### config.mk
export PLATFORM = ihp-sg13g2
export DESIGN_NAME = ncl_sync_rx
export DESIGN_NICKNAME = d
export VERILOG_FILES = /design/src/rtl/ncl_sync_rx.sv
export SDC_FILE = /design/constraint.sdc
export NUM_CORES = 1
export LEC_CHECK = 0
export BUFFER_PORTS_ARGS = -buffer_cell sg13g2_buf_2
export CORE_MARGIN = 20
export CORE_UTILIZATION = 60
export DETAILED_ROUTE_END_ITERATION = 6
export GPL_TIMING_DRIVEN = 0
export PLACE_DENSITY = 0.95
export SLEW_MARGIN = 25
export SYNTH_ARGS = -nofsm -noshare
export SYNTH_HDL_FRONTEND = slang
export SYNTH_SLANG_ARGS = --single-unit
### constraint.sdc
create_clock -name clk -period 1.88 [get_ports clk]
set_clock_uncertainty 0.15 [all_clocks]
set_input_delay 0.376 -clock clk [delete_from_list [all_inputs] [get_ports clk]]
set_output_delay 0.376 -clock clk [all_outputs]
set_load 0.03 [all_outputs]
### src/rtl/ncl_sync_rx.sv
// ncl_sync_rx: clocked receiver at the tail of the dual-rail NCL adder pipeline.
// Synchronizes every rail, detects complete DATA / all-NULL wavefronts, drives
// the NCL acknowledge (ko) from a flop and hands each captured word to the
// synchronous side through a one-entry valid/ready buffer.
module ncl_sync_rx #(
  parameter int DW          = 9,   // 8 sum bits + carry-out
  parameter int SYNC_STAGES = 2,   // synchronizer depth, 2..4
  parameter int CNT_W       = 16   // completed-word counter width
) (
  input  logic             clk,
  input  logic             rst,
  input  logic [DW-1:0]    d_rail1,
  input  logic [DW-1:0]    d_rail0,
  output logic             ko,
  output logic [DW-1:0]    out_data,
  output logic             out_valid,
  input  logic             out_ready,
  output logic             err,
  output logic [CNT_W-1:0] word_cnt
);

  // FLUSH and WAIT_NULL both wait for NULL with ko low; FLUSH additionally
  // waits for the synchronizers to hold real post-reset samples.
  typedef enum logic [1:0] {
    ST_FLUSH     = 2'd0,
    ST_WAIT_DATA = 2'd1,
    ST_WAIT_NULL = 2'd2
  } state_t;

  // ---------------------------------------------------------------------------
  // Synchronizer chains, one per rail. Index 0 is the first stage, index
  // SYNC_STAGES-1 is the stage all detection logic looks at.
  // ---------------------------------------------------------------------------
  logic [SYNC_STAGES-1:0][DW-1:0] r_sync1;
  logic [SYNC_STAGES-1:0][DW-1:0] r_sync0;

  // Fill tracker: a 1 shifts in behind the reset so we know when the last
  // synchronizer stage holds a sample taken after reset. Without it the
  // cleared flops would look like a NULL wavefront and FLUSH could accept a
  // stale DATA word still sitting on the inputs.
  logic [SYNC_STAGES-1:0] r_fill;

  // Shift every rail through the synchronizer chain and track fill status
  always_ff @(posedge clk) begin
    if (rst) begin
      r_sync1 <= '0;
      r_sync0 <= '0;
      r_fill  <= '0;
    end else begin
      r_sync1 <= {r_sync1[SYNC_STAGES-2:0], d_rail1};
      r_sync0 <= {r_sync0[SYNC_STAGES-2:0], d_rail0};
      r_fill  <= {r_fill[SYNC_STAGES-2:0], 1'b1};
    end
  end

  // ---------------------------------------------------------------------------
  // Completion detection on the final synchronizer stage
  // ---------------------------------------------------------------------------
  logic [DW-1:0] w_s1;
  logic [DW-1:0] w_s0;
  logic          w_complete;
  logic          w_is_null;
  logic          w_illegal;
  logic          w_filled;

  assign w_s1       = r_sync1[SYNC_STAGES-1];
  assign w_s0       = r_sync0[SYNC_STAGES-1];
  // Every pair has exactly one rail high (an illegal pair fails this too).
  assign w_complete = &(w_s1 ^ w_s0);
  assign w_is_null  = ~|(w_s1 | w_s0);
  assign w_illegal  = |(w_s1 & w_s0);
  assign w_filled   = r_fill[SYNC_STAGES-1];

  // ---------------------------------------------------------------------------
  // Handshake FSM and output buffer registers
  // ---------------------------------------------------------------------------
  state_t            r_state;
  state_t            w_state_nxt;
  logic              r_ko;
  logic              w_ko_nxt;
  logic              w_cap;
  logic              w_pop;
  logic [DW-1:0]     r_out_data;
  logic              r_out_valid;
  logic              r_err;
  logic [CNT_W-1:0]  r_word_cnt;

  // A buffered word leaves whenever the consumer takes it.
  assign w_pop = r_out_valid & out_ready;

  // State register plus the ko flop, so ko never glitches
  always_ff @(posedge clk) begin
    if (rst) begin
      r_state <= ST_FLUSH;
      r_ko    <= 1'b0;
    end else begin
      r_state <= w_state_nxt;
      r_ko    <= w_ko_nxt;
    end
  end

  // Next-state / capture decision; an illegal sample never moves the FSM
  always_comb begin
    w_state_nxt = r_state;
    w_ko_nxt    = r_ko;
    w_cap       = 1'b0;
    unique case (r_state)
      ST_FLUSH: begin
        if (w_filled && w_is_null && !w_illegal) begin
          w_state_nxt = ST_WAIT_DATA;
          w_ko_nxt    = 1'b1;
        end
      end
      ST_WAIT_DATA: begin
        // A complete word waits here (ko held high) while the buffer is
        // full and not being drained: that stalls upstream in DATA.
        if (w_complete && !w_illegal && (!r_out_valid || out_ready)) begin
          w_cap       = 1'b1;
          w_state_nxt = ST_WAIT_NULL;
          w_ko_nxt    = 1'b0;
        end
      end
      ST_WAIT_NULL: begin
        if (w_is_null && !w_illegal) begin
          w_state_nxt = ST_WAIT_DATA;
          w_ko_nxt    = 1'b1;
        end
      end
      default: begin
        w_state_nxt = ST_FLUSH;
        w_ko_nxt    = 1'b0;
      end
    endcase
  end

  // One-entry buffer: capture wins over pop, so capture+pop keeps valid high
  always_ff @(posedge clk) begin
    if (rst) begin
      r_out_data  <= '0;
      r_out_valid <= 1'b0;
      r_word_cnt  <= '0;
    end else if (w_cap) begin
      r_out_data  <= w_s1;
      r_out_valid <= 1'b1;
      r_word_cnt  <= r_word_cnt + 1'b1;
    end else if (w_pop) begin
      r_out_valid <= 1'b0;
    end
  end

  // Sticky protocol-violation flag, cleared only by reset
  always_ff @(posedge clk) begin
    if (rst) begin
      r_err <= 1'b0;
    end else if (w_illegal) begin
      r_err <= 1'b1;
    end
  end

  assign ko        = r_ko;
  assign out_data  = r_out_data;
  assign out_valid = r_out_valid;
  assign err       = r_err;
  assign word_cnt  = r_word_cnt;

endmodule

### ihp-sg13g2_excerpts/config.mk
# Excerpt of ihp-sg13g2/config.mk
# A value set with ?= is a default, which the design's own settings replace.
export DONT_USE_CELLS += \
sg13g2_lgcp_1 \
sg13g2_sighold \
sg13g2_slgcp_1 \
sg13g2_dfrbp_2
export CORE_MARGIN ?= 17.5
export PLACE_DENSITY ?= 0.65
export MIN_ROUTING_LAYER    ?= Metal2
export MAX_ROUTING_LAYER    ?= Metal5
### ihp-sg13g2_excerpts/tech.lef
# Excerpt of ihp-sg13g2/lef/sg13g2_tech.lef
LAYER Metal2
  TYPE ROUTING ;
  DIRECTION VERTICAL ;
  PITCH 0.48 ;
  WIDTH 0.20 ;
END Metal2
LAYER Metal3
  TYPE ROUTING ;
  DIRECTION HORIZONTAL ;
  PITCH 0.42 ;
  WIDTH 0.20 ;
END Metal3
LAYER Metal4
  TYPE ROUTING ;
  DIRECTION VERTICAL ;
  PITCH 0.48 ;
  WIDTH 0.20 ;
END Metal4
LAYER Metal5
  TYPE ROUTING ;
  DIRECTION HORIZONTAL ;
  PITCH 0.42 ;
  WIDTH 0.20 ;
END Metal5
# Excerpt of ihp-sg13g2/lef/sg13g2_stdcell.lef
SITE CoreSite
  CLASS CORE ;
  SIZE 0.48 BY 3.78 ;
END CoreSite
### ihp-sg13g2_excerpts/setRC.tcl
# Excerpt of ihp-sg13g2/setRC.tcl
# Resistance in kohm and capacitance in pF, per um of wire. Final timing uses extracted values instead.
set_layer_rc -layer Metal2 -resistance 2.53519E-03 -capacitance 1.69121E-04
set_layer_rc -layer Metal3 -resistance 1.54329E-03 -capacitance 1.82832E-04
set_layer_rc -layer Metal4 -resistance 6.31424E-04 -capacitance 1.66454E-04
set_layer_rc -layer Metal5 -resistance 6.84051E-04 -capacitance 8.57431E-05
set_wire_rc -signal -resistance 2.07259E-03 -capacitance 1.73072E-04
set_wire_rc -clock -resistance 2.48603E-03 -capacitance 1.44812E-04
### ihp-sg13g2_excerpts/cells.lib
/* An excerpt, not the whole library; the values are those that the flow read. Cells: for some kinds
   of gate, the type with the most instances after synthesis of run 1. Some cells of the worst setup
   path after layout of run 1 are included. Some of that path's arcs have their delay table, with
   only the index points near the path's slews and loads. Where several tables fit an arc's edges,
   the slowest sets its delay; tables that set no delay on this path are left out. Everything else
   is left out. */
/* ihp-sg13g2/lib/sg13g2_stdcell_typ_1p20V_25C.lib */
library (sg13g2_stdcell_typ_1p20V_25C) {
  delay_model : table_lookup;
  capacitive_load_unit (1,pf);
  leakage_power_unit : "1pW";
  time_unit : "1ns";
  voltage_unit : "1V";
  input_threshold_pct_fall : 50;
  input_threshold_pct_rise : 50;
  nom_temperature : 25;
  nom_voltage : 1.2;
  output_threshold_pct_fall : 50;
  output_threshold_pct_rise : 50;
  slew_lower_threshold_pct_fall : 20;
  slew_lower_threshold_pct_rise : 20;
  slew_upper_threshold_pct_fall : 80;
  slew_upper_threshold_pct_rise : 80;
  operating_conditions (sg13g2_stdcell_typ_1p20V_25C) {
    process : 1;
    temperature : 25;
    voltage : 1.2;
  }
  lu_table_template (TIMING_DELAY_7x7ds1) {
    variable_1 : input_net_transition;
    variable_2 : total_output_net_capacitance;
  }
  cell (sg13g2_a22oi_1) {
    area : 10.8486;
    pin (Y) {
      direction : "output";
      function : "!((A1*A2)+(B1*B2))";
      max_capacitance : 0.3;
      timing () {
        related_pin : "A1";
        timing_sense : negative_unate;
        timing_type : combinational;
        when : "(A2 * B1)";
        cell_rise (TIMING_DELAY_7x7ds1) {
          index_1 ("0.0186, 0.0966, 0.174");
          index_2 ("0.001, 0.0234, 0.039");
          values ( \
            "0.0540753, 0.18555, 0.275741", \
            "0.082028, 0.218856, 0.30942", \
            "0.0986505, 0.246579, 0.337953" \
          );
        }
      }
    }
    pin (A1) {
      direction : "input";
      capacitance : 0.00310361;
    }
    pin (A2) {
      direction : "input";
      capacitance : 0.00309569;
    }
    pin (B1) {
      direction : "input";
      capacitance : 0.00303787;
    }
    pin (B2) {
      direction : "input";
      capacitance : 0.00301539;
    }
  }
  cell (sg13g2_and3_1) {
    area : 12.7008;
    pin (X) {
      direction : "output";
      function : "(A*B*C)";
      max_capacitance : 0.3;
      timing () {
        related_pin : "C";
        timing_sense : positive_unate;
        timing_type : combinational;
        cell_rise (TIMING_DELAY_7x7ds1) {
          index_1 ("0.0186, 0.0966");
          index_2 ("0.001, 0.0234");
          values ( \
            "0.102966, 0.178324", \
            "0.132, 0.208011" \
          );
        }
      }
    }
    pin (A) {
      direction : "input";
      capacitance : 0.00253572;
    }
    pin (B) {
      direction : "input";
      capacitance : 0.00251441;
    }
    pin (C) {
      direction : "input";
      capacitance : 0.00252248;
    }
  }
  cell (sg13g2_buf_1) {
    area : 7.2576;
    pin (X) {
      direction : "output";
      function : "A";
      max_capacitance : 0.3;
      timing () {
        related_pin : "A";
        timing_sense : positive_unate;
        timing_type : combinational;
        cell_fall (TIMING_DELAY_7x7ds1) {
          index_1 ("0.0186, 0.0966, 0.174");
          index_2 ("0.0234, 0.039, 0.0648");
          values ( \
            "0.107891, 0.142774, 0.200168", \
            "0.142136, 0.177085, 0.234525", \
            "0.163464, 0.198522, 0.256115" \
          );
        }
      }
    }
    pin (A) {
      direction : "input";
      capacitance : 0.00226339;
    }
  }
  cell (sg13g2_dfrbpq_1) {
    area : 48.9888;
    cell_leakage_power : 510.516;
    pin (Q) {
      direction : "output";
      function : "IQ";
      max_capacitance : 0.3;
    }
    pin (CLK) {
      direction : "input";
      capacitance : 0.00276968;
    }
    pin (D) {
      direction : "input";
      capacitance : 0.00141962;
    }
    pin (RESET_B) {
      direction : "input";
      capacitance : 0.00508666;
    }
    ff (IQ,IQN) {
      clear : "RESET_B'";
      clocked_on : "CLK";
      next_state : "D";
    }
  }
  cell (sg13g2_mux2_1) {
    area : 18.144;
    pin (X) {
      direction : "output";
      function : "(!S*A0)+(S*A1)";
      max_capacitance : 0.3;
      timing () {
        related_pin : "S";
        timing_sense : negative_unate;
        timing_type : combinational;
        when : "(A0 * !A1)";
        cell_fall (TIMING_DELAY_7x7ds1) {
          index_1 ("0.0186, 0.0966, 0.174, 0.3294");
          index_2 ("0.001, 0.0234, 0.039");
          values ( \
            "0.138607, 0.204684, 0.240811", \
            "0.171992, 0.237997, 0.274246", \
            "0.193266, 0.259153, 0.295551", \
            "0.223782, 0.289763, 0.326061" \
          );
        }
      }
    }
    pin (A0) {
      direction : "input";
      capacitance : 0.00278055;
    }
    pin (A1) {
      direction : "input";
      capacitance : 0.00288461;
    }
    pin (S) {
      direction : "input";
      capacitance : 0.00505031;
    }
  }
  cell (sg13g2_nand4_1) {
    area : 10.8864;
    cell_leakage_power : 91.5718;
    pin (Y) {
      direction : "output";
      function : "!(A*B*C*D)";
      max_capacitance : 0.3;
    }
    pin (A) {
      direction : "input";
      capacitance : 0.00287103;
    }
    pin (B) {
      direction : "input";
      capacitance : 0.00301034;
    }
    pin (C) {
      direction : "input";
      capacitance : 0.00302907;
    }
    pin (D) {
      direction : "input";
      capacitance : 0.00299934;
    }
  }
  cell (sg13g2_nor2b_1) {
    area : 9.072;
    cell_leakage_power : 130.258;
    pin (Y) {
      direction : "output";
      function : "!(A+!B_N)";
      max_capacitance : 0.3;
    }
    pin (A) {
      direction : "input";
      capacitance : 0.00292348;
    }
    pin (B_N) {
      direction : "input";
      capacitance : 0.00226593;
    }
  }
  cell (sg13g2_nor3_1) {
    area : 9.072;
    pin (Y) {
      direction : "output";
      function : "!(A+B+C)";
      max_capacitance : 0.3;
      timing () {
        related_pin : "A";
        timing_sense : negative_unate;
        timing_type : combinational;
        cell_rise (TIMING_DELAY_7x7ds1) {
          index_1 ("0.0966, 0.174");
          index_2 ("0.001, 0.0234");
          values ( \
            "0.10234, 0.302984", \
            "0.117871, 0.324683" \
          );
        }
      }
    }
    pin (A) {
      direction : "input";
      capacitance : 0.00301098;
    }
    pin (B) {
      direction : "input";
      capacitance : 0.00302226;
    }
    pin (C) {
      direction : "input";
      capacitance : 0.00289876;
    }
  }
}
======== Word level (Yosys, flattened, before mapping) ========
Index checks and enable logic that the tools add are counted.
operators by class
  $add $sub $neg .......................... 1
  equality and inequality tests ........... 5
  mux-type cells .......................... 13
  bitwise logic cells ..................... 4
  reductions and logical operators ........ 15
operator list
  kind                     count
  $reduce_or A9 Y1         2
  $add A16 B1 Y16 const B  1
  $and A9 B9 Y9            1
  $or A9 B9 Y9             1
  $reduce_and A9 Y1        1
  $xor A9 B9 Y9            1
  $mux W1                  8
  $mux W2                  3
  $ne A2 B2 Y1 const B     3
  $pmux W2 S3              1
  $logic_and A1 B1 Y1      5
  $logic_not A1 Y1         3
  $pmux W1 S3              1
  $reduce_and A3 Y1        1
  $eq A2 B1 Y1 const B     1
  $eq A2 B2 Y1 const B     1
  $logic_not A2 Y1         1
  $reduce_bool A2 Y1       1
  $and A1 B1 Y1            1
  $logic_or A1 B1 Y1       1
storage, ports and cells
  register bits ........................... 68
  bits of input ports ..................... 21
  logic and storage cells ................. 50

======== Depth between registers and ports, before layout ========
Gate-level depths: netlist of run 1.
  depth after elaboration ................. 8
  gate-level depth with buffers ........... 7

======== Worst setup path before layout of run 1 ========
Ideal clock, no wire load.
  kind .................................... input port to flip-flop
  from .................................... input out_ready
  to ...................................... register r_word_cnt[11], in the netlist word_cnt[11]
  library setup time ...................... 122 ps
  data arrival time ....................... 1138 ps
  data required time ...................... 1608 ps
  slack ................................... 471 ps
  stages on the path ...................... 7
  path through ............................ nor2b_1 > nor4_2 > nand3_1 > buf_2 > buf_4 > nor3_1 > mux2_1
between the ends
  cells in the longest elaborated chain, start to end .. 4
ends and longest elaborated chain
  what                    RTL line  RTL
  start: declaration      17        input logic out_ready,
  $logic_or A1 B1 Y1      117       if (w_complete && !w_illegal && (!r_out_valid || out_ready)) begin
  $logic_and A1 B1 Y1     117
  $mux W1                 117
  $mux W1                 107       unique case (r_state)
  end signal: assignment  145       r_word_cnt <= r_word_cnt + 1'b1;
  end: declaration        86        logic [CNT_W-1:0] r_word_cnt;
Every way passes these cells.
A chain may end at the register's enable or synchronous reset.

======== Final worst setup path of run 1 ========
  from .................................... register r_sync1, in the netlist w_s1[8]
  to ...................................... register r_word_cnt[10], in the netlist word_cnt[10]
between the ends
  cells in the longest elaborated chain, start to end .. 7
ends and longest elaborated chain
  what                                 RTL line  RTL
  start: declaration                   34        logic [SYNC_STAGES-1:0][DW-1:0] r_sync1;
  start signal: assignment             50        r_sync1 <= {r_sync1[SYNC_STAGES-2:0], d_rail1};
  $and A9 B9 Y9                        71        assign w_illegal = |(w_s1 & w_s0);
  $reduce_or A9 Y1                     71
  $logic_not A1 Y1                     117
  $logic_and A1 B1 Y1 * (2 in series)  117
  $mux W1 *                            117
  $mux W1 *                            107
Every way passes the cells marked *; elsewhere a longest branch is shown, timed or not.

======== The excerpt's cells in the synthesized netlist of run 1 ========
instances and area
  cell                           count  total area (um^2)
  dfrbpq_1                       67     3282.2
  nor2b_1                        51     462.7
  nand4_1                        16     174.2
  mux2_1                         14     254.0
  nor3_1                         10     90.7
  buf_1                          9      65.3
  a22oi_1                        4      43.4
  and3_1                         2      25.4
  types not in the excerpt (21)  105    963.4
  all cells                      278    5361.4

======== Worst setup path after layout of run 1, arc by arc ========
Loads are pin plus wire capacitance. Wire resistance can move a delay away from a plain table lookup.
start of the path
  kind .................................... flip-flop to flip-flop
  clock arrival at the launching flip-flop .. 0.3269 ns
arc by arc
  cell      arc     edges       input wire delay (ns)  input transition (ns)  fanout  output load (pF)  cell delay (ns)  output arrival (ns)
  dfrbpq_1  CLK->Q  rise->fall  0.0000                 0.0337                 3       0.0197            0.2073           0.5342
  a22oi_1   A1->Y   fall->rise  0.0001                 0.0682                 1       0.0046            0.0937           0.6279
  and3_1    C->X    rise->rise  0.0000                 0.0804                 3       0.0135            0.1683           0.7963
  nand3_1   A->Y    rise->fall  0.0002                 0.0710                 1       0.0033            0.0756           0.8721
  buf_2     A->X    fall->fall  0.0000                 0.0630                 7       0.0340            0.1260           0.9981
  buf_4     A->X    fall->fall  0.0004                 0.0647                 3       0.0170            0.0957           1.0942
  buf_1     A->X    fall->fall  0.0000                 0.0287                 8       0.0423            0.1539           1.2482
  nor3_1    A->Y    fall->rise  0.0006                 0.1357                 1       0.0104            0.1956           1.4444
  mux2_1    S->X    rise->fall  0.0001                 0.1676                 1       0.0049            0.2030           1.6476
end of the path
  data arrival time ....................... 1.6476 ns
  data required time ...................... 1.9388 ns
  slack ................................... 0.2911 ns

==> flow_summary.yaml, run 1 <==
timing:
  max_freq_ghz: 0.629
  fin_tns_setup_ns: 0
  hold_viol: 0
  whs_ns: 0.0438
  setup_viol: 0
  post-route-min-period_ns: 1.59
  drv_fanout: 1
  maxSlewViolCount: 0
  rsz0062_at_grt: "false"
  max-slew-margin-rel: 0.900
  tightest_slew_ns: 0.250
  fin_crit_sh: 0.845
cts:
  cts_resized: 0
  clkLatencyLatePin_ns: 0.33
  clockBufferDepth: 2
  cts.clk_slew.worst_paths_ns: 0.03
  postCtsHoldBufs: 0
  post_cts.repair.setup_buffers: 0
  htreeDepth: 4
  cts_root_buffer: "buf_4"
  clock_sinks: 67
  cts_buffers: 17
  cts_tree: "done"
status:
  status: "finished with violations"
  violations: "max-fanout violations"
yosys:
  syn_area_um2: 5360
  syn_area_per_cell_um2: 19.3
  yosysSeqAreaShare: 0.612
  synth_ff_type: "dfrbpq_1"
  ys_seq_elements: 67
  ys.warnings.count: 1
  synthCells: 278
  synth.distinct_cells: 29
worst_setup_path:
  worstPathMaxFanout: 8
  path_cells: "a22oi_1 -> and3_1 -> nand3_1 -> buf_2 -> buf_4 -> buf_1 -> nor3_1 -> mux2_1"
  max_stage_delay_ns: 0.21
  startpoint_type: "flop"
  arrival_ns: 1.65
  crit_path_end_kind: "flop"
  cp_data_required_time_ns: 1.94
  crit_slowest_cell: "dfrbpq_1"
  crit_type: "flop to flop"
route:
  dr.pass1.iters: 4
  wl_per_cell_um: 22.4
  ant_nets: 0
  dr_wl_metal4_um: 628
  wl_metal2_um: 5700
  avgViaCountPerCell: 5.38
  drt_wl_total_um: 9780
  metal3RoutedLength_um: 3430
  drtIter0Drc: 160
  drc: 0
  vias: 2351
run:
  drv_cap: 0
power:
  ir_worst_vdd_v: 0.00410
  p_per_area_nw_per_um2: 459
  swShare: 0.151
  totalPowerFinal_mw: 3.15
  intPower_mw: 2.67
  pwr-share-seq: 0.629
  clkPwrFrac: 0.339
  p_comb_frac: 0.032
  p_leak_nw: 151
  switching_power_mw: 0.474
die:
  pin_count: 49
  n_tap_cell: 0
  core_um2: 8530
  start_util: 0.628
  fp.dieW_um: 135
  dieArea_um2: 18100
  die_y_um: 135
  rows: 24
global_route:
  grt_usage: 0.0797
  grt_pass1_wl_um: 15500
  grt_overflow_total: 0
  grt_max_degree: 17
  antenna_found_initial: 0
  grt_pass1_vias: 2332
finish:
  antennaDiodeCount: 0
  final_util: 0.802
  syn_to_final_growth_pct: 27.7
  drive_gt1_frac: 0.178
  finalNonFillerCells: 437
  fin_nets: 447
place:
  place.gp.congestion: 0.505
  port_buffers: 47
  dp.cells: 407
  post-dp-hpwl_um: 7200
hold_path:
  hp-class: "primary input to flop"
-- cell type report --
type	count	area, um2
Fill cell	327	1690
Buffer	17	160
Clock buffer	17	392
Sequential cell	67	3280
Timing Repair Buffer	63	543
Inverter	6	32.7
Clock inverter	13	70.8
Multi-Input combinational cell	187	1880
Tie cell	67	486
-- power groups by stage --
stage	Clock [mW]	Sequential [mW]	Combinational (mW)
floorplan	0	1.99	0.0640
global placement	0	2.00	0.0880
detailed placement	0	2.00	0.0967
CTS	1.09	1.98	0.0983
global route	1.15	1.98	0.114
finish	1.06	1.98	0.102
-- registers in the layout (all words and copies together) (netlist names), 2 cells and up --
register	cells
word_cnt	16
out_data	9
r_sync0	9
r_sync1	9
w_s0	9
w_s1	9
r_fill	2
-- metrics by stage --
step | worst slack [ns] | instance area [um2]
6_report | 0.291 | 6850
5_1_grt | 0.140 | 6850
4_1_cts | 0.285 | 6850
3_5_place_dp | 0.135 | 6380
3_3_place_gp | 0.299 | 6270
2_1_floorplan | 0.471 | 5840
-- Yosys cell counts, types with 6 or more instances --
| cell type | number | area (um2) |
|---|---|---|
| mux2_1 | 14 | 254 |
| o21ai_1 | 13 | 118 |
| buf_1 | 9 | 65.3 |
| nand4_1 | 16 | 174 |
| nor2_1 | 29 | 210 |
| a21oi_1 | 15 | 136 |
| nor4_1 | 6 | 65.3 |
| nor3_1 | 10 | 90.7 |
| nor2b_1 | 51 | 463 |
| dfrbpq_1 | 67 | 3280 |
| inv_1 | 6 | 32.7 |
| nand3_1 | 7 | 63.5 |
-- path summary, 6_finish.rpt --
check / cells past startpoint / slack, ns / to / startpoint
hold / removal: 2 / 0.04 / r_sync0[0]$_SDFF_PP0_ / d_rail0[0]
setup / recovery: 8 / 0.29 / word_cnt[10]$_SDFFE_PP0P_ / w_s1[8]$_SDFF_PP0_
setup reg to reg: 8 / 0.29 / word_cnt[10]$_SDFFE_PP0P_ / w_s1[8]$_SDFF_PP0_
hold reg to reg: 1 / 0.11 / w_s0[4]$_SDFF_PP0_ / r_sync0[4]$_SDFF_PP0_
-- metal layers --
layer	GRT usage	vias up	part of all wire
Metal4	0.000793	4	0.064
Metal2	0.239	988	0.58
Metal1	-	1252	-
Metal3	0.0978	107	0.35
Metal5	0	-	0.0021
-- placed cells by master, fill, tap and decap left out, types with 10 or more instances in the layout --
master and n:
mux2_1 14, buf_8 16, dfrbpq_1 67, nand4_1 16
buf_2 51, inv_1 19, nor2_1 29, o21ai_1 13
nor2b_1 51, buf_1 25, tiehi 67, a21oi_1 15
nor3_1 10
-- worst max-delay path: cells and delay by family, from the launching register on --
kind            cells  cell delay, ns
flops               1            0.21
simple gates        3            0.45
compound gates      1            0.09
buf+inv             3            0.38
mux                 1            0.20
-- kinds of logic after synthesis --
family	Yosys count	share of synthesized area
buffers and inverters	23	0.0359
muxes	14	0.0474
and+or+nand+nor	141	0.248
other	1	0.00135
DFF	67	0.612
AOI/OAI and AO/OA	32	0.0555
No activity file was read; power rests on OpenSTA's default activity.
==> run 2: changes to the inputs <==
--- a/config.mk
+++ b/config.mk
@@ -7,10 +7,10 @@
 export LEC_CHECK = 0
 export BUFFER_PORTS_ARGS = -buffer_cell sg13g2_buf_2
 export CORE_MARGIN = 20
-export CORE_UTILIZATION = 60
+export CORE_UTILIZATION = 56
 export DETAILED_ROUTE_END_ITERATION = 6
 export GPL_TIMING_DRIVEN = 0
-export PLACE_DENSITY = 0.95
+export PLACE_DENSITY = 0.91
 export SLEW_MARGIN = 25
 export SYNTH_ARGS = -nofsm -noshare
 export SYNTH_HDL_FRONTEND = slang
==> constraint.sdc (replaced) <==
create_clock -name clk -period 1.54 [get_ports clk]
set_clock_uncertainty 0.15 [all_clocks]
set_input_delay 0.308 -clock clk [delete_from_list [all_inputs] [get_ports clk]]
set_output_delay 0.308 -clock clk [all_outputs]
set_load 0.03 [all_outputs]
==> flow_summary.yaml, run 2 (synthesis gave the netlist of run 1 again) <==
status:
  status: "finished with violations"
  violations: "max-fanout violations"
route:
  drc: 0
  dr.pass1.iters: 4
  vias: 2543
  avgViaCountPerCell: 5.54
  drtIter0Drc: 213
  ant_nets: 0
  drt_wl_total_um: 10500
  wl_per_cell_um: 22.8
timing:
  maxSlewViolCount: 0
  setup_ws_ns: 0.0552
  post-route-min-period_ns: 1.48
  max_freq_ghz: 0.673
  setup_viol: 0
  fin_crit_sh: 0.964
  drv_fanout: 1
  tightest_slew_ns: 0.232
  hold_viol: 0
  whs_ns: 0.0659
  max-slew-margin-rel: 0.908
  fin_tns_setup_ns: 0
cts:
  htreeDepth: 4
  cts_root_buffer: "buf_4"
  cts_buffers: 17
  clkLatencyLatePin_ns: 0.33
  clock_sinks: 67
  cts.clk_slew.worst_paths_ns: 0.03
  cts_tree: "done"
  clockBufferDepth: 2
power:
  totalPowerFinal_mw: 3.86
  p_leak_nw: 176
  p_per_area_nw_per_um2: 530
  ir_worst_vdd_v: 0.00436
worst_setup_path:
  crit_path_end_kind: "flop"
  crit_top_cell: "buf_4"
  r2r_setup_slack_ns: 0.06
  path_cells: "nor2_1 -> nor4_2 -> nand3_1 -> buf_2 -> buf_4 -> buf_4 -> nor3_2 -> mux2_1"
  worstPathMaxFanout: 8
  crit_slowest_cell: "dfrbpq_2"
  reg2reg_depth: 8
  startpoint_type: "flop"
  crit_type: "flop to flop"
  r2r_end: "word_cnt[6]$_SDFFE_PP0P_"
  r2r-start: "w_s1[1]$_SDFF_PP0_"
  max_stage_delay_ns: 0.21
  cp_top_family: "simple AND/OR/NAND/NOR gates"
  path_buf_inv: 3
  crit_start: "w_s1[1]$_SDFF_PP0_"
  arrival_ns: 1.54
  cp_data_required_time_ns: 1.60
hold_path:
  holdPathEnd: "out_valid$_SDFFE_PP0P_"
  min_from: "out_ready"
  min_path_cells: 3
  hp-class: "primary input to flop"
finish:
  final_util: 0.790
  antennaDiodeCount: 0
  final_cell_mix: "tiehi, dfrbpq_1, buf_2"
  final_common_cell: "tiehi"
  stdcell_area_um2: 7280
  fin_nets: 469
  syn_to_final_growth_pct: 35.7
  drive_gt1_frac: 0.218
  finalNonFillerCells: 459
  largest_reg_flops: 16
  num-fill-cells: 345
global_route:
  grt_pass1_vias: 2444
  antenna_found_initial: 0
  grt_overflow_total: 0
  grt_usage: 0.0773
  grt_max_degree: 17
  grt_pass1_wl_um: 16200
die:
  dieArea_um2: 19000
  fp.dieW_um: 138
  n_tap_cell: 0
  start_util: 0.582
  pin_count: 49
  core_um2: 9210
  rows: 25
  die_y_um: 138
place:
  dpl_worst_slack_ns: -0.187
  place_area_um2: 6380
  port_buffers: 47
  dp.cells: 407
  post-dp-hpwl_um: 7280
  place.gp.congestion: 0.517
run:
  drv_cap: 0
[run 2: changes by cell type in the layout (fill, tap and decap cells not counted), sizes merged]
cell / before / now
buf: 97 / 101
dlygate4sd3: 0 / 18
[run 2: power by group]
part | internal (mW) | switching, mW
logic | 0.0780 | 0.0773
registers | 2.40 | 0.0145
clock network | 0.806 | 0.481
total | 3.29 | 0.573
[run 2: worst min-delay path, stage by stage]
cell,delay [ns]
buf_2,0.07
nand2b_1,0.07
a21oi_1,0.06
[run 2: per-layer routing]
layer   wire [um]  global-route usage  up-vias
Metal5         17                   0        -
Metal4        720             0.00147        3
Metal3       3790              0.0992      115
Metal2       5950               0.225     1125
Metal1          -                   -     1300
[run 2: area by class of cell]
| type | count | area, um2 | area share |
|---|---|---|---|
| Sequential cell | 67 | 3290 | 0.452 |
| Multi-Input combinational cell | 187 | 1960 | 0.269 |
| Timing Repair Buffer | 85 | 893 | 0.123 |
| Tie cell | 67 | 486 | 0.0668 |
| Clock buffer | 17 | 392 | 0.0539 |
| Buffer | 17 | 160 | 0.0219 |
| Clock inverter | 13 | 70.8 | 0.00972 |
| Inverter | 6 | 32.7 | 0.00449 |
[run 2: worst max-delay path by stage]
stage	to	cells past startpoint
final	word_cnt[6]$_SDFFE_PP0P_	8
after floorplan	word_cnt[15]$_SDFFE_PP0P_	5
after detailed placement	word_cnt[6]$_SDFFE_PP0P_	9
after CTS	word_cnt[6]$_SDFFE_PP0P_	8
after global placement	word_cnt[5]$_SDFFE_PP0P_	8
after global routing	word_cnt[6]$_SDFFE_PP0P_	8
[run 2: repair_timing]
action                                 CTS  global route
setup endpoints to repair               13            24
pin swaps                                2             3
gates cloned                             0             0
setup buffers                            3             1
hold buffers                            18             0
gates resized for setup                  2            20
endpoints found under the hold margin   18             0
